<file path="src/rtl/axis_width_pkg.sv">
// Shared constants and helpers for the 8<->32 AXI-Stream width converters.
// Byte lanes are MSB-first: the first byte of a word sits in tdata[31:24].
package axis_width_pkg;

    localparam int AXIS_BYTE_W = 8;
    localparam int AXIS_WORD_W = 32;
    localparam int AXIS_KEEP_W = 4;

    // Accumulator fill level doubles as the packing state.
    localparam logic [1:0] CNT_EMPTY = 2'd0;
    localparam logic [1:0] CNT_B1    = 2'd1;
    localparam logic [1:0] CNT_B2    = 2'd2;
    localparam logic [1:0] CNT_B3    = 2'd3;

    // MSB-aligned contiguous byte enables for a word completed with cnt bytes
    // already held in the accumulator (the completing byte is included).
    function automatic logic [AXIS_KEEP_W-1:0] keep_from_cnt(input logic [1:0] cnt);
        logic [AXIS_KEEP_W-1:0] keep;
        case (cnt)
            CNT_EMPTY: keep = 4'b1000;
            CNT_B1:    keep = 4'b1100;
            CNT_B2:    keep = 4'b1110;
            default:   keep = 4'b1111;
        endcase
        return keep;
    endfunction

endpackage

</file>
<file path="src/rtl/axis8to32.sv">
// 8-bit to 32-bit AXI-Stream width up-converter with tkeep/tlast.
// Bytes are packed MSB-first; a tlast byte flushes a partial word with
// zero padding in the unused low lanes.
// Optional feature: define AXIS8TO32_PKT_LEN_EN to get a per-packet byte
// count (pkt_len_out) with a one-cycle strobe (pkt_len_valid).
module axis8to32
    import axis_width_pkg::*;
#(
    parameter int LEN_W = 16
) (
    input  logic                   clk,
    input  logic                   reset_n,
    input  logic [AXIS_BYTE_W-1:0] axis_tdata_in,
    input  logic                   axis_tvalid_in,
    input  logic                   axis_tlast_in,
    output logic                   axis_tready_out,
    output logic [AXIS_WORD_W-1:0] axis_tdata_out,
    output logic [AXIS_KEEP_W-1:0] axis_tkeep_out,
    output logic                   axis_tvalid_out,
    output logic                   axis_tlast_out,
    input  logic                   axis_tready_in,
    output logic [LEN_W-1:0]       pkt_len_out,
    output logic                   pkt_len_valid
);

    logic [23:0]            accData_q, accData_d;
    logic [1:0]             cnt_q, cnt_d;
    logic [AXIS_WORD_W-1:0] tdata_q, tdata_d;
    logic [AXIS_KEEP_W-1:0] tkeep_q, tkeep_d;
    logic                   tlast_q, tlast_d;
    logic                   tvalid_q, tvalid_d;

    logic                   accept;
    logic                   complete;
    logic [AXIS_WORD_W-1:0] word;
    logic [AXIS_WORD_W-1:0] mask;
    logic [AXIS_KEEP_W-1:0] keepNext;

    // Input is blocked whenever a word is stalled at the output, regardless
    // of whether the offered byte would complete a word.
    assign axis_tready_out = ~tvalid_q | axis_tready_in;
    assign accept          = axis_tvalid_in & axis_tready_out;
    assign complete        = accept & ((cnt_q == CNT_B3) | axis_tlast_in);

    // Next-state: pack accepted bytes, load the output word on completion.
    always_comb begin
        accData_d = accData_q;
        cnt_d     = cnt_q;
        tdata_d   = tdata_q;
        tkeep_d   = tkeep_q;
        tlast_d   = tlast_q;
        tvalid_d  = tvalid_q & ~axis_tready_in;

        keepNext = keep_from_cnt(cnt_q);
        word     = {accData_q, 8'h00};
        word[{2'd3 - cnt_q, 3'b000} +: AXIS_BYTE_W] = axis_tdata_in;
        mask = '0;
        for (int i = 0; i < AXIS_KEEP_W; i++) begin
            mask[i*AXIS_BYTE_W +: AXIS_BYTE_W] = {AXIS_BYTE_W{keepNext[i]}};
        end

        if (complete) begin
            tdata_d   = word & mask;
            tkeep_d   = keepNext;
            tlast_d   = axis_tlast_in;
            tvalid_d  = 1'b1;
            accData_d = '0;
            cnt_d     = CNT_EMPTY;
        end else if (accept) begin
            accData_d[{2'd2 - cnt_q, 3'b000} +: AXIS_BYTE_W] = axis_tdata_in;
            cnt_d = cnt_q + 2'd1;
        end
    end

    // State registers; reset discards any partial word.
    always_ff @(posedge clk) begin
        if (!reset_n) begin
            accData_q <= '0;
            cnt_q     <= CNT_EMPTY;
            tdata_q   <= '0;
            tkeep_q   <= '0;
            tlast_q   <= 1'b0;
            tvalid_q  <= 1'b0;
        end else begin
            accData_q <= accData_d;
            cnt_q     <= cnt_d;
            tdata_q   <= tdata_d;
            tkeep_q   <= tkeep_d;
            tlast_q   <= tlast_d;
            tvalid_q  <= tvalid_d;
        end
    end

    assign axis_tdata_out  = tdata_q;
    assign axis_tkeep_out  = tkeep_q;
    assign axis_tlast_out  = tlast_q;
    assign axis_tvalid_out = tvalid_q;

`ifdef AXIS8TO32_PKT_LEN_EN
    logic [LEN_W-1:0] lenCnt_q;
    logic [LEN_W-1:0] pktLen_q;
    logic             pktLenValid_q;

    // Saturating byte counter; the strobe lines up with the tail word load.
    always_ff @(posedge clk) begin
        if (!reset_n) begin
            lenCnt_q      <= '0;
            pktLen_q      <= '0;
            pktLenValid_q <= 1'b0;
        end else begin
            pktLenValid_q <= 1'b0;
            if (accept) begin
                if (axis_tlast_in) begin
                    pktLen_q      <= (lenCnt_q == '1) ? lenCnt_q : lenCnt_q + LEN_W'(1);
                    pktLenValid_q <= 1'b1;
                    lenCnt_q      <= '0;
                end else if (lenCnt_q != '1) begin
                    lenCnt_q <= lenCnt_q + LEN_W'(1);
                end
            end
        end
    end

    assign pkt_len_out   = pktLen_q;
    assign pkt_len_valid = pktLenValid_q;
`else
    assign pkt_len_out   = '0;
    assign pkt_len_valid = 1'b0;
`endif

endmodule

</file>
<file path="config.mk">
export PLATFORM = ihp-sg13g2
export DESIGN_NAME = axis8to32
export DESIGN_NICKNAME = d
export VERILOG_FILES = /design/src/rtl/axis_width_pkg.sv /design/src/rtl/axis8to32.sv
export SDC_FILE = /design/constraint.sdc
export NUM_CORES = 1
export LEC_CHECK = 0
export BUFFER_PORTS_ARGS = -buffer_cell sg13g2_buf_2
export CAP_MARGIN = 5
export CORE_MARGIN = 17
export CORE_UTILIZATION = 53
export DETAILED_ROUTE_END_ITERATION = 6
export GPL_TIMING_DRIVEN = 0
export PLACE_DENSITY_LB_ADDON = 0.05
export REMOVE_ABC_BUFFERS = 1
export SLEW_MARGIN = 20
export SYNTH_ARGS = -nofsm -noshare
export SYNTH_HDL_FRONTEND = slang
export SYNTH_SLANG_ARGS = --single-unit
</file>
<file path="constraint.sdc">
create_clock -name clk -period 1.85 [get_ports clk]
set_clock_uncertainty 0.15 [all_clocks]
set_input_delay 0.185 -clock clk [delete_from_list [all_inputs] [get_ports clk]]
set_output_delay 0.185 -clock clk [all_outputs]
set_load 0.005 [all_outputs]
</file>
==> impl_metrics.csv, run 1 <==
group,metric,value,unit
status,outcome,"finished, violations left",
status,violations,"fanout limit",
finish,fill_cells,475,
worst_setup_path,critPathKind,"flop to flop",
routing,vias,2480,
placed_design,dp_cells,435,
grt,grt_pass1_wl,17600,µm
power_and_ir_drop,p_seq_frac,0.605,
routing,viasPerCell,5.36,
routing,wl_per_cell,24.5,µm
power_and_ir_drop,vdd.ir_drop.worst,3.44,mV
power_and_ir_drop,swShare,0.163,
floorplanning,tap_cells,0,
timing,setup_tns,0,ns
clocking,clock_path_buffers,2,
worst_setup_path,crit_family,"buffers and inverters",
timing,fmax,0.585,GHz
placed_design,pre_cts_ws,-0.161,ns
job,cap_violations,0,
finish,fin_util,0.705,
worst_setup_path,r2r_start,"cnt_q[1]",
logic_synthesis,ys_ff_latch,64,
worst_setup_path,cpPeakStageDelay,0.22,ns
grt,grt-ovfl-total,0,
floorplanning,num_io_pins,69,
grt,grt_max_degree,17,
timing,setup_viol_count_final,0,
timing,drv_slew,0,
placed_design,dpl.hpwl,8490,µm
finish,final_nets,478,
power_and_ir_drop,total_power,3.21,mW
clocking,htree_levels,4,
logic_synthesis,netlist_area,5640,µm²
logic_synthesis,synth.yosys.seq_area_share,0.556,
finish,final_cells,463,
clocking,cts_buffers,17,
logic_synthesis,synth_area_per_cell,18.0,µm²
routing,firstDrtPassIters,4,
power_and_ir_drop,pwr-share-clk,0.320,
timing,final_hold_viol_count,0,
finish,antenna_cells,0,
placed_design,io_buffers,51,
clocking,cts.sinks,64,
floorplanning,die_area,18800,µm²
worst_setup_path,worst-path-buf-inv,4,
routing,antenna_left,0,
floorplanning,start_util,0.559,
floorplanning,die_x,137,µm
worst_setup_path,crit_arrival,1.77,ns
timing,drv_fanout,1,
clocking,cts.reportedPaths.clkPinSlew,0.03,ns
floorplanning,core.rowCount,26,
worst_setup_path,critPathSlowestCell,"nand3_1",
min_path,min_to,"cnt_q[0]",
timing,worst_slew_pin_slew,0.495,ns
min_path,holdPathStages,4,
routing,drt-total-wl,11300,µm
worst_setup_path,cp-start-kind,"flop",
placed_design,gp_congestion,0.502,
timing,maxSlewHeadroom,0.803,
routing,drt_iter0_markers,156,
clocking,root_buffer,"buf_4",
worst_setup_path,path_cells,"buf_1, buf_1, nor2b_2, buf_1, nand3_1, buf_2, mux2_1, nor2b_1",
timing,period_needed,1.71,ns
worst_setup_path,r2r_setup_slack,0.14,ns
power_and_ir_drop,p_per_area,451,nW/µm²
grt,grt.total_usage,0.0856,
min_path,hp-start,"axis_tvalid_in",
routing,drc_errors,0,
logic_synthesis,ys_types,26,
worst_setup_path,end_kind,"flop",
floorplanning,core_area,10100,µm²
power_and_ir_drop,p_comb_frac,0.075,
worst_setup_path,required,1.91,ns
power_and_ir_drop,power.internal,2.68,mW
timing,rsz0062_at_grt,"false",
power_and_ir_drop,leakagePower,228,nW
worst_setup_path,rr_endpoint,"accData_q[14]",
grt,antenna_found_initial,0,
grt,first_global_vias,2608,
power_and_ir_drop,power_switching,0.522,mW
min_path,min_path_type,"input port to flop",
finish,drive_above_1_share,0.175,
worst_setup_path,path_common_cell,"buf_1",
worst_setup_path,worst-r2r-cell-count,8,
finish,final_cell_mix,"64 x dfrbpq_1, 64 x tiehi, 59 x buf_2",
logic_synthesis,netlist_instances,314,
timing,timing.final.ws_setup,0.140,ns
clocking,clock_latency,0.33,ns
logic_synthesis,yosysWarnings,1,
worst_setup_path,crit_fanout,8,
timing,fin_crit_sh,0.924,
floorplanning,die_y,137,µm
clocking,cts_tree,"done",
finish,area_growth,26.2,%
==> kinds of logic (layout without fill, tap and decap cells) <==
group | Yosys count | after routing | share of synthesized area
other cells | 2 | 81 | 0.00257
simple gates | 122 | 122 | 0.184
compound gates | 41 | 41 | 0.0746
mux | 32 | 32 | 0.103
flops | 64 | 64 | 0.556
buf+inv | 53 | 123 | 0.0798
==> sequential cells by signal, indices dropped and copies added (netlist names) <==
name	count
axis_tvalid_out	1
accData_q	24
axis_tkeep_out	4
cnt_q	2
axis_tdata_out	32
axis_tlast_out	1
==> what timing repair did <==
item	CTS	global route
hold buffers	10	0
endpoints found under the setup margin	13	27
gates cloned	0	0
setup buffers	1	0
pin swaps	1	0
gates resized for setup	3	7
hold endpoints to repair	19	0
==> cell type report <==
class	instances	area (µm²)	area share
multi-input combinational	195	2040	0.287
inverter	11	59.9	0.00841
sequential	64	3140	0.441
tie	81	588	0.0826
clock buffer	17	392	0.0551
timing repair buffer	95	902	0.127
==> stage by stage <==
stage                     hold slack [ns]  cell area [µm²]
after CTS                          0.0155             7100
after global placement              0.127             6290
after floorplan                     0.120             5820
final                              0.0320             7120
after global routing               0.0356             7120
after detailed placement            0.131             6520
==> synth_stat cells <==
master	n	area [µm²]
nor2_1	26	189
nand2_2	1	10.9
nor3_1	16	145
buf_1	28	203
nand4_1	1	10.9
nand2_1	21	152
and3_1	2	25.4
buf_2	8	72.6
tielo	1	7.26
nand3_1	22	200
nor2b_2	1	12.7
mux2_1	32	581
and2_1	1	9.07
a21o_1	1	12.7
nor2b_1	27	245
a221oi_1	8	116
inv_1	11	59.9
dfrbpq_1	64	3140
tiehi	1	7.26
buf_8	3	70.8
a21oi_1	11	99.8
nor2_2	1	10.9
o21ai_1	20	181
buf_4	3	43.5
a22oi_1	1	10.8
nand2b_1	3	27.2
==> power by group through the flow <==
stage               Combinational, mW  Sequential (mW)  Clock [mW]
floorplan                       0.123             1.96           0
global placement                0.193             1.96           0
detailed placement              0.219             1.96           0
finish                          0.240             1.94        1.03
global route                    0.267             1.94        1.10
CTS                             0.235             1.94        1.05
==> tightest hold or removal path: stages <==
cell and delay, ns:
buf_2 0.10, and2_1 0.11, nand2_1 0.04, a21oi_1 0.05
==> routing by layer <==
metal,up-vias,GRT usage,wire length (µm)
Metal4,0,0,168
Metal1,1316,-,-
Metal2,1129,0.218,6060
Metal3,35,0.135,5110
Metal5,-,0,0
==> worst max path at each step <==
stage	slack, ns	end	cells after the start	start
floorplan	-0.19	axis_tkeep_out[0]	4	cnt_q[0]
global placement	-1.18	accData_q[18]	4	cnt_q[1]
detailed placement	-0.16	accData_q[17]	7	cnt_q[1]
CTS	0.03	accData_q[17]	10	cnt_q[0]
global route	0.01	accData_q[16]	10	cnt_q[0]
finish	0.14	accData_q[14]	8	cnt_q[1]
(Power assumes the default switching activity.)
==> run 2: changes to the inputs <==
--- a/config.mk
+++ b/config.mk
@@ -7,8 +7,10 @@
 export LEC_CHECK = 0
 export BUFFER_PORTS_ARGS = -buffer_cell sg13g2_buf_2
 export CAP_MARGIN = 5
+export CELL_PAD_IN_SITES_DETAIL_PLACEMENT = 2
+export CELL_PAD_IN_SITES_GLOBAL_PLACEMENT = 2
 export CORE_MARGIN = 17
-export CORE_UTILIZATION = 53
+export CORE_UTILIZATION = 40
 export DETAILED_ROUTE_END_ITERATION = 6
 export GPL_TIMING_DRIVEN = 0
 export PLACE_DENSITY_LB_ADDON = 0.05
==> run 2 against run 1 <==
Setup slack improved by 0.0037 ns. Total power increased by 0.54%. Worst hold slack improved by 0.014 ns. Die area increased by 24%. Critical path depth increased by 1. Largest cell class unchanged. Sequential power about the same. Utilization decreased by 17 points. The run still ends with fanout limit unresolved. Non-clock buffer count increased by 1. Register-to-register slack about the same. Via count increased by 0.89%. Critical path type unchanged. Sequential share of layout area decreased by 0.17 points.
==> impl_metrics.csv, run 2 (synthesis results as in run 1) <==
group,metric,value,unit
routing,drc_errors,0,
worst_setup_path,startpoint,"cnt_q[1]",
worst_setup_path,rr_endpoint,"axis_tdata_out[17]",
power_and_ir_drop,leakagePower,422,nW
timing,period_needed,1.71,ns
worst_setup_path,r2r_setup_slack,0.14,ns
clocking,cts_buffers,17,
grt,grt_pass1_wl,20700,µm
worst_setup_path,cp-start-kind,"flop",
clocking,root_buffer,"buf_4",
grt,use_metal2,0.211,
placed_design,gp_congestion,0.486,
floorplanning,core.rowCount,30,
timing,maxSlewHeadroom,0.904,
status,outcome,"finished, violations left",
power_and_ir_drop,power_switching,0.537,mW
worst_setup_path,crit_arrival,1.76,ns
power_and_ir_drop,p_seq_frac,0.601,
finish,largest_register_ffs,32,
timing,rsz0062_at_grt,"false",
timing,whs,0.0464,ns
power_and_ir_drop,swShare,0.167,
power_and_ir_drop,power.internal,2.69,mW
clocking,cts.reportedPaths.clkPinSlew,0.03,ns
timing,fmax,0.586,GHz
power_and_ir_drop,total_power,3.22,mW
grt,antenna_found_initial,0,
timing,final_hold_viol_count,0,
clocking,cts.sinks,64,
grt,grt-ovfl-total,0,
grt,grt-busiest-layer,"Metal2",
min_path,hp-start,"reset_n",
grt,metal4_usage,0.00470,
placed_design,dpl.hpwl,9870,µm
placed_design,place_area,6520,µm²
power_and_ir_drop,pwr-share-clk,0.321,
timing,timing.final.ws_setup,0.143,ns
worst_setup_path,end_kind,"flop",
finish,final_cells,464,
routing,drt-total-wl,13300,µm
power_and_ir_drop,vdd.ir_drop.worst,4.97,mV
finish,area_growth,26.7,%
finish,antenna_cells,0,
worst_setup_path,required,1.91,ns
placed_design,io_buffers,51,
clocking,cts_tree,"done",
min_path,min_path_type,"input port to flop",
finish,drive_above_1_share,0.185,
worst_setup_path,worst-r2r-cell-count,9,
floorplanning,die_y,153,µm
floorplanning,core_area,13400,µm²
routing,drt_iter0_markers,118,
clocking,htree_levels,4,
grt,grt.total_usage,0.0810,
worst_setup_path,critPathKind,"flop to flop",
routing,antenna_left,0,
routing,firstDrtPassIters,4,
timing,fin_crit_sh,0.922,
worst_setup_path,r2r_start,"cnt_q[1]",
routing,viasPerCell,5.39,
floorplanning,start_util,0.421,
min_path,min_to,"axis_tkeep_out[3]",
worst_setup_path,crit_fanout,8,
floorplanning,num_io_pins,69,
placed_design,dp_cells,434,
clocking,clock_latency,0.33,ns
timing,drv_slew,0,
floorplanning,tap_cells,0,
min_path,holdPathStages,4,
routing,wl_per_cell,28.7,µm
grt,grt_use_metal3,0.120,
finish,finalInstanceArea,7140,µm²
power_and_ir_drop,p_comb_frac,0.078,
routing,vias,2502,
status,violations,"fanout limit",
finish,final_nets,479,
floorplanning,die_area,23300,µm²
grt,grt_max_degree,17,
timing,setup_viol_count_final,0,
timing,drv_fanout,1,
job,cap_violations,0,
floorplanning,die_x,153,µm
placed_design,pre_cts_ws,-0.321,ns
finish,final_cell_mix,"64 x dfrbpq_1, 64 x tiehi, 62 x buf_2",
power_and_ir_drop,p_per_area,451,nW/µm²
timing,worst_slew_pin_slew,0.240,ns
clocking,clock_path_buffers,2,
grt,first_global_vias,2885,
-- run 2: cell count changes in the layout (fill, tap and decap cells not counted), sizes merged --
| cell | before | now |
|---|---|---|
| buf | 102 | 103 |
-- run 2: worst max-delay path, stage by stage (launching register included) --
cell and delay (ns):
dfrbpq_1 0.17, buf_1 0.16, buf_2 0.18, a21o_1 0.14
nand3_1 0.13, buf_4 0.12, buf_2 0.11, buf_1 0.17
a221oi_1 0.17, nor3_1 0.07
-- run 2: stage by stage --
stage | utilization | TNS, ns
after global routing | 0.533 | 0
after floorplan | - | -4.17
final | 0.533 | 0
after global placement | 0.469 | -63.68
after CTS | 0.530 | 0
after detailed placement | 0.487 | -3.79
-- run 2: how the worst max path moves through the flow --
| stage | end | slack, ns | cells after the start |
|---|---|---|---|
| global placement | accData_q[18] | -1.42 | 4 |
| detailed placement | accData_q[18] | -0.32 | 7 |
| CTS | axis_tkeep_out[0] | 0.01 | 9 |
| floorplan | axis_tkeep_out[0] | -0.19 | 4 |
| finish | axis_tdata_out[17] | 0.14 | 9 |
| global route | axis_tdata_out[10] | 0.008 | 7 |
-- run 2: routing by layer --
| metal | vias to the layer above | wire length (µm) |
|---|---|---|
| Metal1 | 1314 | - |
| Metal2 | 1163 | 7410 |
| Metal3 | 25 | 5610 |
| Metal4 | 0 | 275 |
| Metal5 | - | 0 |
-- run 2: final cells by class --
type                       instances  area [µm²]
inverter                          11        59.9
timing repair buffer              96         929
clock buffer                      17         392
sequential                        64        3140
fill                             814        6250
multi-input combinational        195        2040
tie                               81         588
-- run 2: power groups by stage --
stage	Combinational, mW	Clock [mW]	Sequential (mW)
after floorplan	0.123	0	1.96
after global placement	0.199	0	1.96
after detailed placement	0.226	0	1.96
after CTS	0.243	1.05	1.94
after global routing	0.280	1.11	1.94
final	0.250	1.04	1.94
-- run 2: repair_timing --
action                                 in CTS  in global routing
hold buffers                               10                  0
gates resized for setup                     5                  8
endpoints found under the hold margin      14                  0
setup buffers                               2                  2
pin swaps                                   2                  1
setup endpoints to repair                  31                 47
==> run 3: changes to the inputs <==
--- a/config.mk
+++ b/config.mk
@@ -9,6 +9,7 @@
 export CAP_MARGIN = 5
 export CELL_PAD_IN_SITES_DETAIL_PLACEMENT = 2
 export CELL_PAD_IN_SITES_GLOBAL_PLACEMENT = 2
+export CORE_ASPECT_RATIO = 0.75
 export CORE_MARGIN = 17
 export CORE_UTILIZATION = 40
 export DETAILED_ROUTE_END_ITERATION = 6
==> run 3 against run 2 <==
The flow still finishes with violations (fanout limit). Non-clock buffer count is 1 lower. Utilization is 0.31 points lower. Clock power hardly changed. Total power is 0.14% higher. First-iteration DRC count is 17% lower. Wire length is 3.1% lower. Critical endpoint is now axis_tdata_out[18]. Largest cell class unchanged. Highest routed layer unchanged.
==> impl_metrics.csv, run 3 (synthesis results as in run 1) <==
group,metric,value,unit
status,outcome,"finished, violations left",
status,violations,"fanout limit",
placed_design,dp_cells,434,
routing,viasPerCell,5.40,
min_path,min_path_type,"input port to flop",
finish,drive_above_1_share,0.179,
placed_design,place_area,6520,µm²
finish,fill_cells,842,
power_and_ir_drop,vdd.ir_drop.worst,4.22,mV
finish,final_cells,463,
placed_design,gp_congestion,0.481,
worst_setup_path,crit_arrival,1.77,ns
finish,antenna_cells,0,
floorplanning,core.rowCount,26,
worst_setup_path,worst-r2r-cell-count,9,
placed_design,io_buffers,51,
min_path,min_to,"axis_tkeep_out[2]",
placed_design,pre_cts_ws,-0.506,ns
grt,grt_pass1_wl,19900,µm
timing,rsz0062_at_grt,"false",
floorplanning,start_util,0.419,
timing,drv_fanout,1,
clocking,cts_buffers,17,
timing,worst_slew_pin_slew,0.266,ns
min_path,hp-start,"reset_n",
floorplanning,tap_cells,0,
floorplanning,die_area,23400,µm²
clocking,cts.sinks,64,
min_path,holdPathStages,3,
floorplanning,core_area,13400,µm²
timing,fin_crit_sh,0.926,
routing,firstDrtPassIters,4,
routing,vias,2502,
power_and_ir_drop,leakagePower,421,nW
worst_setup_path,r2r_setup_slack,0.14,ns
finish,register_area,3140,µm²
worst_setup_path,crit_fanout,8,
grt,antenna_found_initial,0,
routing,wl_per_cell,27.8,µm
finish,layout.cells.most_common,"tiehi",
grt,first_global_vias,2846,
clocking,htree_levels,4,
timing,timing.final.ws_setup,0.137,ns
timing,maxSlewHeadroom,0.894,
routing,drc_errors,0,
worst_setup_path,required,1.91,ns
clocking,clock_path_buffers,2,
worst_setup_path,end_kind,"flop",
placed_design,dpl.hpwl,9620,µm
floorplanning,num_io_pins,69,
finish,finalInstanceArea,7130,µm²
clocking,clock_latency,0.33,ns
worst_setup_path,r2r_start,"cnt_q[0]",
timing,drv_slew,0,
floorplanning,die_x,171,µm
finish,final_cell_mix,"64 x tiehi, 63 x dfrbpq_1, 58 x buf_2",
grt,grt.total_usage,0.0766,
grt,grt_max_degree,17,
finish,multi_input_area,2040,µm²
timing,period_needed,1.71,ns
timing,fmax,0.584,GHz
finish,largest_register_ffs,32,
power_and_ir_drop,p_per_area,453,nW/µm²
timing,final_hold_viol_count,0,
routing,drt_iter0_markers,98,
grt,grt-ovfl-total,0,
power_and_ir_drop,total_power,3.23,mW
routing,antenna_left,0,
clocking,cts.reportedPaths.clkPinSlew,0.03,ns
clocking,cts_tree,"done",
timing,setup_viol_count_final,0,
clocking,root_buffer,"buf_4",
finish,final_nets,478,
floorplanning,die_y,137,µm
worst_setup_path,rr_endpoint,"axis_tdata_out[18]",
job,cap_violations,0,
worst_setup_path,critPathKind,"flop to flop",
routing,route.metal3.wl,5920,µm
routing,drt-total-wl,12900,µm
finish,area_growth,26.4,%
routing,dr_wl_metal4,113,µm
worst_setup_path,cp-start-kind,"flop",
routing,wl_metal2,6850,µm
-- run 3: cell count changes in the layout (fill, tap and decap cells not counted) --
cell,before,now
buf_1,20,23
buf_2,62,58
dfrbpq_1,64,63
dfrbpq_2,0,1
-- run 3: stage by stage --
stage / utilization / hold WS [ns] / TNS (ns)
3_5_place_dp: 0.485 / 0.136 / -9.77
3_3_place_gp: 0.467 / 0.128 / -59.56
4_1_cts: 0.529 / 0.0286 / 0
6_report: 0.530 / 0.0415 / 0
5_1_grt: 0.530 / 0.0373 / 0
2_1_floorplan: - / 0.120 / -4.17
-- run 3: critical path: stages (launching register included) --
cell and delay (ns):
dfrbpq_2 0.22, buf_4 0.13, buf_2 0.13, a21o_1 0.14, nand3_1 0.14, buf_1 0.13
buf_1 0.17, buf_2 0.17, a221oi_1 0.13, nor3_1 0.07
-- run 3: how the worst max path moves through the flow --
stage / startpoint / to / slack [ns] / cells past startpoint
6_report: cnt_q[0] / axis_tdata_out[18] / 0.14 / 9
4_1_cts: cnt_q[1] / accData_q[6] / 0.008 / 6
2_1_floorplan: cnt_q[0] / axis_tkeep_out[0] / -0.19 / 4
3_3_place_gp: cnt_q[1] / axis_tkeep_out[0] / -1.34 / 4
3_5_place_dp: cnt_q[0] / accData_q[20] / -0.51 / 12
5_1_grt: cnt_q[0] / axis_tdata_out[17] / 0.007 / 9
-- run 3: final cells by class --
cell class	count	share of cell area
tie cells	81	0.0824
multi-input cells	195	0.286
repair buffers	95	0.128
inverters	11	0.00840
clock buffers	17	0.0550
flip-flops and latches	64	0.440
-- run 3: layer usage --
| layer | track usage | part of all wire |
|---|---|---|
| Metal3 | 0.130 | 0.46 |
| Metal2 | 0.181 | 0.53 |
| Metal4 | 0 | 0.0088 |
| Metal5 | 0 | 0 |
-- run 3: power breakdown --
group	internal, mW	total, mW	switching, mW
sequential	1.93	1.94	0.0140
clock	0.651	1.04	0.392
combinational	0.109	0.246	0.136
-- run 3: repair_timing --
action | in CTS | in global routing
setup endpoints to repair | 45 | 24
setup buffers | 3 | 1
cloned | 0 | 0
hold buffers | 10 | 0
pin swaps | 2 | 1
resized for setup | 9 | 3
endpoints found under the hold margin | 15 | 0
